$ cat config.mk
export PLATFORM = ihp-sg13g2
export DESIGN_NAME = regfile_scoreboard
export DESIGN_NICKNAME = d
export VERILOG_FILES = /design/src/rtl/regfile_pkg.sv /design/src/rtl/regfile_read_port.sv /design/src/rtl/regfile_scoreboard.sv
export SDC_FILE = /design/constraint.sdc
export NUM_CORES = 1
export LEC_CHECK = 0
export ABC_AREA = 1
export BUFFER_PORTS_ARGS = -buffer_cell sg13g2_buf_2
export CORE_ASPECT_RATIO = 0.7
export CORE_MARGIN = 20
export CORE_UTILIZATION = 30
export DETAILED_ROUTE_END_ITERATION = 12
export HOLD_SLACK_MARGIN = 0.02
export RECOVER_POWER = 25
export SYNTH_ARGS = -nofsm -noshare
export SYNTH_HDL_FRONTEND = slang
export SYNTH_SLANG_ARGS = --single-unit
$ cat constraint.sdc
create_clock -name i_clk -period 1 [get_ports i_clk]
set_input_delay 0.05 -clock i_clk [delete_from_list [all_inputs] [get_ports i_clk]]
set_output_delay 0.05 -clock i_clk [all_outputs]
set_load 0.05 [all_outputs]
$ cat src/rtl/regfile_pkg.sv
// Shared defaults, typedefs and the address-validity helper for the register file.
package regfile_pkg;

  localparam int DEF_DATA_W   = 8;
  localparam int DEF_NUM_REGS = 8;
  localparam int DEF_NUM_RD   = 2;
  localparam int DEF_BYPASS   = 1;
  localparam int DEF_ADDR_W   = $clog2(DEF_NUM_REGS);

  // R0 is hard-wired to zero: never written, never reserved.
  localparam int unsigned ZERO_REG = 0;

  typedef logic [DEF_ADDR_W-1:0] addr_t;
  typedef logic [DEF_DATA_W-1:0] data_t;

  // True when an address names a real, writable register. Compared at 32 bits
  // so the range test stays meaningful when NUM_REGS is not a power of two.
  function automatic logic reg_addr_ok(input int unsigned addr, input int unsigned num_regs);
    return (addr != ZERO_REG) && (addr < num_regs);
  endfunction

endpackage

$ cat src/rtl/regfile_read_port.sv
// One combinational read port: address mux over the storage array, busy lookup,
// and same-cycle write forwarding (port B wins over port A).
module regfile_read_port
  import regfile_pkg::*;
#(
  parameter int DATA_W   = DEF_DATA_W,
  parameter int NUM_REGS = DEF_NUM_REGS,
  parameter int ADDR_W   = $clog2(NUM_REGS),
  parameter int BYPASS   = DEF_BYPASS
) (
  input  logic [ADDR_W-1:0]                i_addr,
  input  logic [NUM_REGS-1:0][DATA_W-1:0]  i_regs,
  input  logic [NUM_REGS-1:0]              i_busy,
  input  logic                             i_wa_acc,
  input  logic [ADDR_W-1:0]                i_wa_addr,
  input  logic [DATA_W-1:0]                i_wa_data,
  input  logic                             i_wb_acc,
  input  logic [ADDR_W-1:0]                i_wb_addr,
  input  logic [DATA_W-1:0]                i_wb_data,
  output logic [DATA_W-1:0]                o_data,
  output logic                             o_busy
);

  logic w_valid;
  logic w_hit_a;
  logic w_hit_b;

  assign w_valid = reg_addr_ok(32'(i_addr), NUM_REGS);
  // Accept flags already include enable, reset and address range.
  assign w_hit_a = (BYPASS != 0) && i_wa_acc && (i_wa_addr == i_addr);
  assign w_hit_b = (BYPASS != 0) && i_wb_acc && (i_wb_addr == i_addr);

  // Select forwarded or stored data; a forwarded value is by definition not pending.
  always_comb begin
    o_data = '0;
    o_busy = 1'b0;
    if (w_valid) begin
      if (w_hit_b) begin
        o_data = i_wb_data;
      end else if (w_hit_a) begin
        o_data = i_wa_data;
      end else begin
        o_data = i_regs[i_addr];
        o_busy = i_busy[i_addr];
      end
    end
  end

endmodule

$ cat src/rtl/regfile_scoreboard.sv
// Register file with two write ports, NUM_RD combinational read ports and a
// per-register busy scoreboard used by issue to track pending producers.
module regfile_scoreboard
  import regfile_pkg::*;
#(
  parameter int DATA_W   = DEF_DATA_W,
  parameter int NUM_REGS = DEF_NUM_REGS,
  parameter int NUM_RD   = DEF_NUM_RD,
  parameter int BYPASS   = DEF_BYPASS,
  parameter int ADDR_W   = $clog2(NUM_REGS)
) (
  input  logic                       i_clk,
  input  logic                       i_rst_n,
  input  logic                       i_enable,
  input  logic                       i_wa_en,
  input  logic [ADDR_W-1:0]          i_wa_addr,
  input  logic [DATA_W-1:0]          i_wa_data,
  input  logic                       i_wb_en,
  input  logic [ADDR_W-1:0]          i_wb_addr,
  input  logic [DATA_W-1:0]          i_wb_data,
  input  logic                       i_iss_en,
  input  logic [ADDR_W-1:0]          i_iss_addr,
  input  logic [NUM_RD*ADDR_W-1:0]   i_rd_addr,
  output logic [NUM_RD*DATA_W-1:0]   o_rd_data,
  output logic [NUM_RD-1:0]          o_rd_busy,
  output logic [NUM_REGS-1:0]        o_busy_vec
);

  logic [NUM_REGS-1:0][DATA_W-1:0] r_regs;
  logic [NUM_REGS-1:0]             r_busy;

  logic w_wa_acc;
  logic w_wb_acc;
  logic w_iss_ok;

  // Reset is folded in so nothing is forwarded to the read ports while it is held.
  assign w_wa_acc = i_rst_n & i_enable & i_wa_en & reg_addr_ok(32'(i_wa_addr), NUM_REGS);
  assign w_wb_acc = i_rst_n & i_enable & i_wb_en & reg_addr_ok(32'(i_wb_addr), NUM_REGS);
  assign w_iss_ok = i_iss_en & reg_addr_ok(32'(i_iss_addr), NUM_REGS);

  // Register storage; B overrides A on an address collision, R0 stays at its reset zero.
  always_ff @(posedge i_clk or negedge i_rst_n) begin
    if (!i_rst_n) begin
      r_regs <= '0;
    end else begin
      for (int r = 1; r < NUM_REGS; r++) begin
        if (w_wb_acc && (i_wb_addr == ADDR_W'(r))) begin
          r_regs[r] <= i_wb_data;
        end else if (w_wa_acc && (i_wa_addr == ADDR_W'(r))) begin
          r_regs[r] <= i_wa_data;
        end
      end
    end
  end

  // Scoreboard: a new reservation beats a retiring write on the same edge.
  always_ff @(posedge i_clk or negedge i_rst_n) begin
    if (!i_rst_n) begin
      r_busy <= '0;
    end else if (i_enable) begin
      for (int r = 1; r < NUM_REGS; r++) begin
        if (w_iss_ok && (i_iss_addr == ADDR_W'(r))) begin
          r_busy[r] <= 1'b1;
        end else if ((w_wa_acc && (i_wa_addr == ADDR_W'(r))) ||
                     (w_wb_acc && (i_wb_addr == ADDR_W'(r)))) begin
          r_busy[r] <= 1'b0;
        end
      end
    end
  end

  assign o_busy_vec = r_busy;

  for (genvar k = 0; k < NUM_RD; k++) begin : g_rd
    regfile_read_port #(
      .DATA_W   (DATA_W),
      .NUM_REGS (NUM_REGS),
      .ADDR_W   (ADDR_W),
      .BYPASS   (BYPASS)
    ) u_rd (
      .i_addr    (i_rd_addr[k*ADDR_W +: ADDR_W]),
      .i_regs    (r_regs),
      .i_busy    (r_busy),
      .i_wa_acc  (w_wa_acc),
      .i_wa_addr (i_wa_addr),
      .i_wa_data (i_wa_data),
      .i_wb_acc  (w_wb_acc),
      .i_wb_addr (i_wb_addr),
      .i_wb_data (i_wb_data),
      .o_data    (o_rd_data[k*DATA_W +: DATA_W]),
      .o_busy    (o_rd_busy[k])
    );
  end

endmodule
==> reports/results.txt, run 1 <==
Synthesized flop and latch total -> 63
Top Ports -> 63
R2r worst-path depth -> 3
DR pass1 iterations -> 5
PD cells -> 770.4 mW/mm²
VDD IR max -> 35,200 µV
Design area -> 0.01416 mm²
Final period util -> 125.3%
Pins over their fanout limit -> 1
Failing checks -> fanout limit, setup timing
Sequential share of the synthesized area -> 31.74%
Detail Placement HPWL -> 25,120 µm
Reg2reg setup slack -> 0.48 ns
CTS tree -> done
Worst endpoint required time -> 0.95 ns
Metal4 wire length -> 1239 µm
Grt ovf -> 0
Largest net degree at the start of global routing -> 17
Max stage delay on crit path -> 0.18 ns
Nets -> 1,151
Clock latency on the worst-skew pair -> 0.30 ns
Syn avg cell area -> 11.32 µm²
Skew final -> 0 ns
Routed Antenna Nets -> 0
Drt wl/cell -> 28.74 µm
WL Metal2 -> 13,530 µm
Mapped Area -> 0.009725 mm²
Initial Util -> 30.68%
Die area -> 0.04865 mm²
Critical R2R Capture -> r_regs[20]$_DFFE_PN0P_
Area of the multi-input gates -> 0.005761 mm²
Post-route DRC -> 0
Relative slew slack -> 90.14%
Die W -> 255.2 µm
Critical path, cell by cell -> inv_1 > nand2_1 > nand3_1 > nand2_1 > nand2_2 > nand2_2 > nand2_2 > nand3_1 > buf_8
Layout area overhead -> 45.62%
Antenna diodes -> 0
Post-Synthesis Cells -> 859
Site Rows -> 39
RR Startpoint -> r_regs[20]$_DFFE_PN0P_
Status -> finished with violations
Fin. Hold Viols -> 0
CP Data Arrival Time -> 1.20 ns
Clock transition at path regs -> 0.03 ns
Main synth FF type -> dfrbpq_1
Max Slew Vio Count -> 0
Vias -> 6,460
PortBufs -> 61
Vias in the first global route -> 6,491
Maximum clock frequency -> 0.7978 GHz
Most common cell after layout, fill and taps aside -> nand2_1
Min-Delay Endpoint -> r_regs[48]$_DFFE_PN0P_
RD Place Congestion -> 0.5456
Num CTS Buffers -> 17
Final worst setup slack -> -0.2534 ns
Post-synth net total -> 896
Metal3 wire len -> 16,770 µm
Final setup viols -> 19
Fraction of layout cells with a size suffix above 1 -> 33.42%
Number of fill cells -> 1,969
Hold path startpoint -> i_wa_data[0]
GRT Resource Usage Total -> 8.596%
Yosys cell types -> 28
Flip-flop and latch area -> 0.003155 mm²
Post-layout min period -> 1.253 ns
Final wirelength -> 31,990 µm
Starting DRT DRC Count -> 383
RSZ-0062 raised after global routing -> yes
Synth warn -> 1
H-tree level count -> 4
Worst Tran Pin Value -> 0.2473 ns
Crit Path Class -> reg2out
Hold Crit Class -> in2reg
# Taps -> 0
Leakage -> 1212 nW
Cell Area, Placed -> 0.01189 mm²
Max clock buf depth -> 2
Drt via density -> 5.804
First-pass GRT wire length -> 46,570 µm
Initial antenna violation count -> 0
Top routing layer in use -> Metal5
CP Capture Type -> output port
CP max FO -> 2
Hold Path Depth -> 3
Root Driver -> buf_8
Pre-CTS setup slack -> -0.6447 ns
Core Region -> 0.03170 mm²
Final hold slack -> 0.03744 ns
Commonest non-fill, non-tap cells in the layout -> 169 x nand2_1, 120 x buf_1, 117 x nand3_1
Max-cap violations -> 0
CTS Sinks -> 63
Slowest-stage cell, CP -> dfrbpq_1
Most common cell on crit path -> nand2_2
Die span in y -> 190.6 µm
Crit start category -> flip-flop
## sequential cells by signal (all words and copies together), names as in the netlist
name,flops
o_busy_vec,7
r_regs,56
## area by class of cell
| cell class | instances | share of cell area (%) |
|---|---|---|
| multi-input cells | 641 | 40.68 |
| repair buffers | 299 | 26.97 |
| flip-flops and latches | 63 | 22.28 |
| clock buffers | 17 | 5.291 |
| inverters | 91 | 4.689 |
| tie cells | 1 | 0.05125 |
| clock inverters | 1 | 0.03844 |
## cell usage after synthesis (9+ instances only)
cell	instances	share of area (%)
nor3_1	17	1.6
nand3_1	117	11
nor2_1	88	6.6
xnor2_1	12	1.8
dfrbpq_1	63	32
o21ai_1	36	3.4
a21oi_1	77	7.2
inv_1	87	4.9
nand2_2	9	1.0
nand2_1	235	18
buf_2	12	1.1
buf_1	40	3.0
nor2b_1	17	1.6
nor2_2	9	1.0
## cells by family after synthesis
family | Yosys count | share of synthesized area, %
AOI/OAI and AO/OA | 117 | 11.12
xor gates and xnor gates | 20 | 2.985
buffers and inverters | 154 | 12.43
DFF | 63 | 31.74
other | 1 | 0.07463
and+or+nand+nor | 504 | 41.66
## how the worst max path moves through the flow
stage                                start                    end  slack, ns  depth (start not counted)
CTS                 r_regs[55]$_DFFE_PN0P_           o_rd_data[7]      -0.23                          9
global placement                   i_rst_n  r_regs[8]$_DFFE_PN0P_      -0.21                         11
floorplan                     i_rd_addr[5]          o_rd_data[15]      -0.07                          8
global route        r_regs[39]$_DFFE_PN0P_           o_rd_data[7]      -0.30                          9
detailed placement            i_rd_addr[0]           o_rd_data[5]      -0.64                         12
finish              r_regs[63]$_DFFE_PN0P_           o_rd_data[7]      -0.25                          9
## per-stage QoR
step | setup TNS (ns) | instances | utilization [%] | power [mW]
finish | -3.029 | 1113 | 44.67 | 10.91
floorplan | -0.06856 | 859 | - | 5.900
global placement | -15.16 | 1051 | 37.45 | 6.756
detailed placement | -19.62 | 1053 | 37.50 | 6.806
global route | -4.227 | 1113 | 44.67 | 11.33
CTS | -2.405 | 1107 | 43.88 | 10.72
## routing by layer
metal   track usage, %  vias to the layer above
Metal2           17.18                     2937
Metal3           16.55                      220
Metal5          0.3683                        -
Metal4          0.2257                       21
Metal1               -                     3282
## power breakdown
group | total, mW | internal (mW) | switching, mW
clock | 3.39 | 2.39 | 0.991
sequential | 4.66 | 4.32 | 0.337
combinational | 2.87 | 1.23 | 1.63
total | 10.9 | 7.95 | 2.96
## critical path, delay by kind of cell (launching register included)
family,cells,cell delay (ns)
buf+inv,2,0.19
flops,1,0.18
simple gates,7,0.53
## timing repair
| item | 4_1_cts | 5_1_grt |
|---|---|---|
| gates cloned | 0 | 0 |
| setup buffers | 24 | 6 |
| hold endpoints to repair | 17 | 1 |
| hold buffers | 14 | 1 |
| setup endpoints to repair | 18 | 19 |
| gates resized for setup | 187 | 56 |
| pin swaps | 66 | 23 |
No activity file was read; power rests on OpenSTA's default activity.
==> run 2, diff against run 1 <==
- TNS_END_PERCENT: unset -> 5
==> reports/results.txt, run 2 (synthesis gave the netlist of run 1 again) <==
Leakage -> 1245 nW
RR Startpoint -> o_busy_vec[2]$_DFFE_PN0P_
Nets -> 1,114
Starting DRT DRC Count -> 341
First-pass GRT wire length -> 45,050 µm
Clock latency on the worst-skew pair -> 0.30 ns
Post-route DRC -> 0
Failing checks -> fanout limit, setup timing
CTS tree -> done
Commonest non-fill, non-tap cells in the layout -> 214 x nand2_1, 117 x nand3_1, 116 x buf_1
Max-cap violations -> 0
Max FFs per register -> 56
Fin. Hold Viols -> 0
Crit path from -> r_regs[31]$_DFFE_PN0P_
Final setup viols -> 18
Die area -> 0.04865 mm²
Detail Placement HPWL -> 24,740 µm
Status -> finished with violations
Relative slew slack -> 87.03%
CP max FO -> 2
Grt ovf -> 0
Largest Register -> r_regs
Reg2reg setup slack -> 0.51 ns
Root Driver -> buf_8
Critical R2R Capture -> o_busy_vec[2]$_DFFE_PN0P_
Maximum clock frequency -> 0.8338 GHz
Max clock buf depth -> 2
CTS Sinks -> 63
Final worst setup slack -> -0.1993 ns
Drt via density -> 5.852
Crit Path Class -> reg2out
Pre-CTS setup slack -> -0.4262 ns
Clock transition at path regs -> 0.03 ns
Worst Setup EP -> o_rd_data[7]
Max Slew Vio Count -> 0
Vias -> 6,297
Vias in the first global route -> 6,343
Num CTS Buffers -> 17
CP Capture Type -> output port
Routed Antenna Nets -> 0
Utilization after layout -> 41.00%
H-tree level count -> 4
Layout area overhead -> 33.66%
R2r worst-path depth -> 2
Final wirelength -> 30,540 µm
Hold Crit Class -> in2reg
Post-layout min period -> 1.199 ns
Antenna diodes -> 0
Crit start category -> flip-flop
Skew final -> 0 ns
Initial Util -> 30.68%
Initial antenna violation count -> 0
Site Rows -> 39
Drt wl/cell -> 28.38 µm
Core Region -> 0.03170 mm²
Pins over their fanout limit -> 1
PD cells -> 799.2 mW/mm²
VDD IR max -> 34,180 µV
# Taps -> 0
Final period util -> 119.9%
CP Data Arrival Time -> 1.15 ns
RD Place Congestion -> 0.5536
GRT Resource Usage Total -> 8.341%
Fraction of layout cells with a size suffix above 1 -> 22.21%
Worst endpoint required time -> 0.95 ns
DR pass1 iterations -> 4
Worst Tran Pin Value -> 0.3252 ns
Most common cell after layout, fill and taps aside -> nand2_1
RSZ-0062 raised after global routing -> yes
PortBufs -> 61
Die W -> 255.2 µm
Die span in y -> 190.6 µm
Largest net degree at the start of global routing -> 17
Top Ports -> 63
## run 2: cell count changes in the layout (fill, tap and decap cells not counted), sizes merged
cell,change
dlygate4sd3,-3
buf,-34
## run 2: how the worst min path moves through the flow
stage,start,endpoint,slack [ns],depth (start not counted)
finish,i_wa_data[2],r_regs[18]$_DFFE_PN0P_,0.04,3
global route,i_wa_data[2],r_regs[18]$_DFFE_PN0P_,0.03,3
CTS,i_wb_data[7],r_regs[23]$_DFFE_PN0P_,0.02,3
detailed placement,i_iss_addr[0],o_busy_vec[1]$_DFFE_PN0P_,0.26,3
global placement,i_iss_addr[0],o_busy_vec[1]$_DFFE_PN0P_,0.25,3
floorplan,i_rst_n,o_busy_vec[1]$_DFFE_PN0P_,0.15,0
## run 2: area by class of cell
| class | count | area, µm² |
|---|---|---|
| Inverter | 91 | 553.4 |
| Tie cell | 1 | 7.258 |
| Multi-Input combinational cell | 641 | 5556 |
| Clock buffer | 17 | 749.3 |
| Fill cell | 2093 | 18700 |
| Clock inverter | 1 | 5.443 |
| Sequential cell | 63 | 3112 |
| Timing Repair Buffer | 262 | 3016 |
## run 2: stage by stage
step                hold WS, ns  TNS (ns)  instance area (µm²)  power, mW  cells
floorplan                0.1470   -0.5815                 9738      5.879    859
global placement         0.2507    -11.11                11610      6.703   1041
detailed placement       0.2561    -14.68                11610      6.742   1042
CTS                     0.02175    -2.996                12920      10.34   1075
global route            0.03442    -4.434                13000      10.80   1076
finish                  0.03884    -2.916                13000      10.39   1076
## run 2: where the power goes
| part | switching [mW] | total [mW] | internal (mW) |
|---|---|---|---|
| clock | 0.961 | 3.36 | 2.39 |
| combinational | 1.49 | 2.46 | 0.966 |
| sequential | 0.304 | 4.57 | 4.27 |
| total | 2.76 | 10.4 | 7.63 |
## run 2: repair_timing
action / CTS / global route
endpoints found under the setup margin: 18 / 18
gates resized for setup: 73 / 25
endpoints found under the hold margin: 10 / 0
pin swaps: 29 / 16
setup buffers: 3 / 1
hold buffers: 12 / 0
## run 2: layer usage
layer	share of wire, %	wire (µm)	up-vias	global-route usage (%)
Metal1	-	-	3215	-
Metal2	43	13010	2884	17.16
Metal3	53	16300	196	16.21
Metal4	4.0	1220	2	0
Metal5	0.039	12	-	0
## run 2: worst max-delay path, stage by stage, from the launching register on
cell and delay [ns]:
dfrbpq_2 0.19, inv_2 0.04, nand2_1 0.05, nand3_1 0.04, nand2_1 0.06, nand2_2 0.04, nand2_2 0.10, nand2_2 0.05
nand3_1 0.14, buf_8 0.14
==> run 3, diff against run 2 <==
- SKIP_LAST_GASP: unset -> 1
==> reports/results.txt, run 3 (synthesis gave the netlist of run 1 again) <==
Status -> finished with violations
Failing checks -> fanout limit, setup timing
Most common cell after layout, fill and taps aside -> nand2_1
Final wirelength -> 30,640 µm
# Taps -> 0
Routed Antenna Nets -> 0
Post-route DRC -> 0
CTS tree -> done
Critical R2R Capture -> r_regs[50]$_DFFE_PN0P_
Clock latency on the worst-skew pair -> 0.30 ns
Relative slew slack -> 87.68%
RSZ-0062 raised after global routing -> yes
VDD IR max -> 29,970 µV
GRT Resource Usage Total -> 8.347%
Worst Tran Pin Value -> 0.3090 ns
Crit Path Class -> in2out
Final worst setup slack -> -0.2247 ns
Die area -> 0.04865 mm²
Final period util -> 122.5%
Crit path from -> i_rd_addr[3]
Drt via density -> 5.884
Max Slew Vio Count -> 0
H-tree level count -> 4
Hold Path Depth -> 3
Fraction of layout cells with a size suffix above 1 -> 19.61%
Initial Util -> 30.68%
Clock transition at path regs -> 0.03 ns
R2r worst-path depth -> 2
Drt wl/cell -> 28.48 µm
Die W -> 255.2 µm
Leakage -> 1248 nW
Dpl cells -> 1,042
RD Place Congestion -> 0.5536
RR Startpoint -> r_regs[50]$_DFFE_PN0P_
Initial antenna violation count -> 0
CP max FO -> 8
Starting DRT DRC Count -> 358
Worst endpoint required time -> 0.95 ns
Fin. Hold Viols -> 0
Crit start category -> input pin
Max FFs per register -> 56
Top Ports -> 63
CTS Sinks -> 63
Hold path startpoint -> i_wb_data[6]
First-pass GRT wire length -> 45,050 µm
Layout Cells excl Fill -> 1,076
Commonest non-fill, non-tap cells in the layout -> 220 x nand2_1, 120 x buf_1, 117 x nand3_1
Detail Placement HPWL -> 24,740 µm
PortBufs -> 61
Skew final -> 0 ns
Antenna diodes -> 0
Post-layout min period -> 1.225 ns
Max-cap violations -> 0
Tot Pwr -> 10.32 mW
Reg2reg setup slack -> 0.51 ns
Largest Register -> r_regs
CP Capture Type -> output port
Root Driver -> buf_8
Max clock buf depth -> 2
Grt ovf -> 0
Layout area overhead -> 32.31%
Core Region -> 0.03170 mm²
Site Rows -> 39
Die span in y -> 190.6 µm
Maximum clock frequency -> 0.8165 GHz
CP Data Arrival Time -> 1.17 ns
Number of fill cells -> 2,105
Num CTS Buffers -> 17
Vias -> 6,331
PD cells -> 802.0 mW/mm²
Hold Crit Class -> in2reg
Pins over their fanout limit -> 1
Utilization after layout -> 40.59%
Final setup viols -> 20
Largest net degree at the start of global routing -> 17
Min-Delay Endpoint -> r_regs[14]$_DFFE_PN0P_
Nets -> 1,114
DR pass1 iterations -> 4
Vias in the first global route -> 6,341
[run 3: changes by cell type in the layout (fill, tap and decap cells not counted), moves of 2 or more]
cell	delta
nor2_2	-4
nor2_1	+4
nand2_1	+6
nand2_2	-6
buf_1	+4
inv_2	-8
inv_1	+8
buf_8	-5
buf_4	+2
dfrbpq_1	+6
dfrbpq_2	-6
[run 3: area by class of cell]
cell class / count / area, µm² / area share [%]
Clock inverter: 1 / 5.443 / 0.04230
Sequential cell: 63 / 3101 / 24.10
Clock buffer: 17 / 749.3 / 5.823
Inverter: 91 / 538.9 / 4.188
Timing Repair Buffer: 262 / 2947 / 22.90
Tie cell: 1 / 7.258 / 0.05640
Multi-Input combinational cell: 641 / 5519 / 42.89
[run 3: timing repair]
action	4_1_cts	5_1_grt
gates resized for setup	46	18
pin swaps	11	8
hold buffers	12	0
hold endpoints to repair	11	0
setup endpoints to repair	18	18
setup buffers	3	1
[run 3: how the worst max path moves through the flow]
stage                          to  cells after the start
floorplan           o_rd_data[12]                      8
global placement     o_rd_data[5]                      9
detailed placement  o_rd_data[14]                     11
CTS                  o_rd_data[7]                      9
global route         o_rd_data[7]                      9
finish              o_rd_data[14]                     12
[run 3: layer usage]
| layer | vias to the layer above | global-route usage (%) | wire length [µm] |
|---|---|---|---|
| Metal1 | 3214 | - | - |
| Metal2 | 2934 | 17.14 | 13340 |
| Metal3 | 181 | 16.25 | 16340 |
| Metal4 | 2 | 0 | 947 |
| Metal5 | - | 0 | 13 |
[run 3: worst max-delay path, cell delays in order]
cell     delay [ns]
buf_2          0.10
buf_8          0.10
buf_8          0.07
buf_4          0.10
xor2_1         0.10
nor2_1         0.11
nand3_1        0.14
buf_1          0.10
nand2_1        0.05
nand2_1        0.06
nand2_1        0.05
buf_4          0.13
[run 3: metrics by stage]
step | hold slack, ns | setup WS (ns) | cell area [µm²] | setup TNS (ns)
floorplan | 0.1470 | -0.07445 | 9738 | -0.5815
global placement | 0.2507 | -0.1957 | 11610 | -11.11
detailed placement | 0.2561 | -0.4262 | 11610 | -14.68
CTS | 0.02175 | -0.2157 | 12830 | -3.451
global route | 0.03383 | -0.3343 | 12870 | -5.177
finish | 0.04195 | -0.2247 | 12870 | -3.530
[run 3: power by group]
| part | internal, mW | total, mW | switching [mW] |
|---|---|---|---|
| registers | 4.25 | 4.54 | 0.290 |
| clock network | 2.39 | 3.36 | 0.962 |
| logic | 0.934 | 2.42 | 1.49 |
| total | 7.58 | 10.3 | 2.74 |
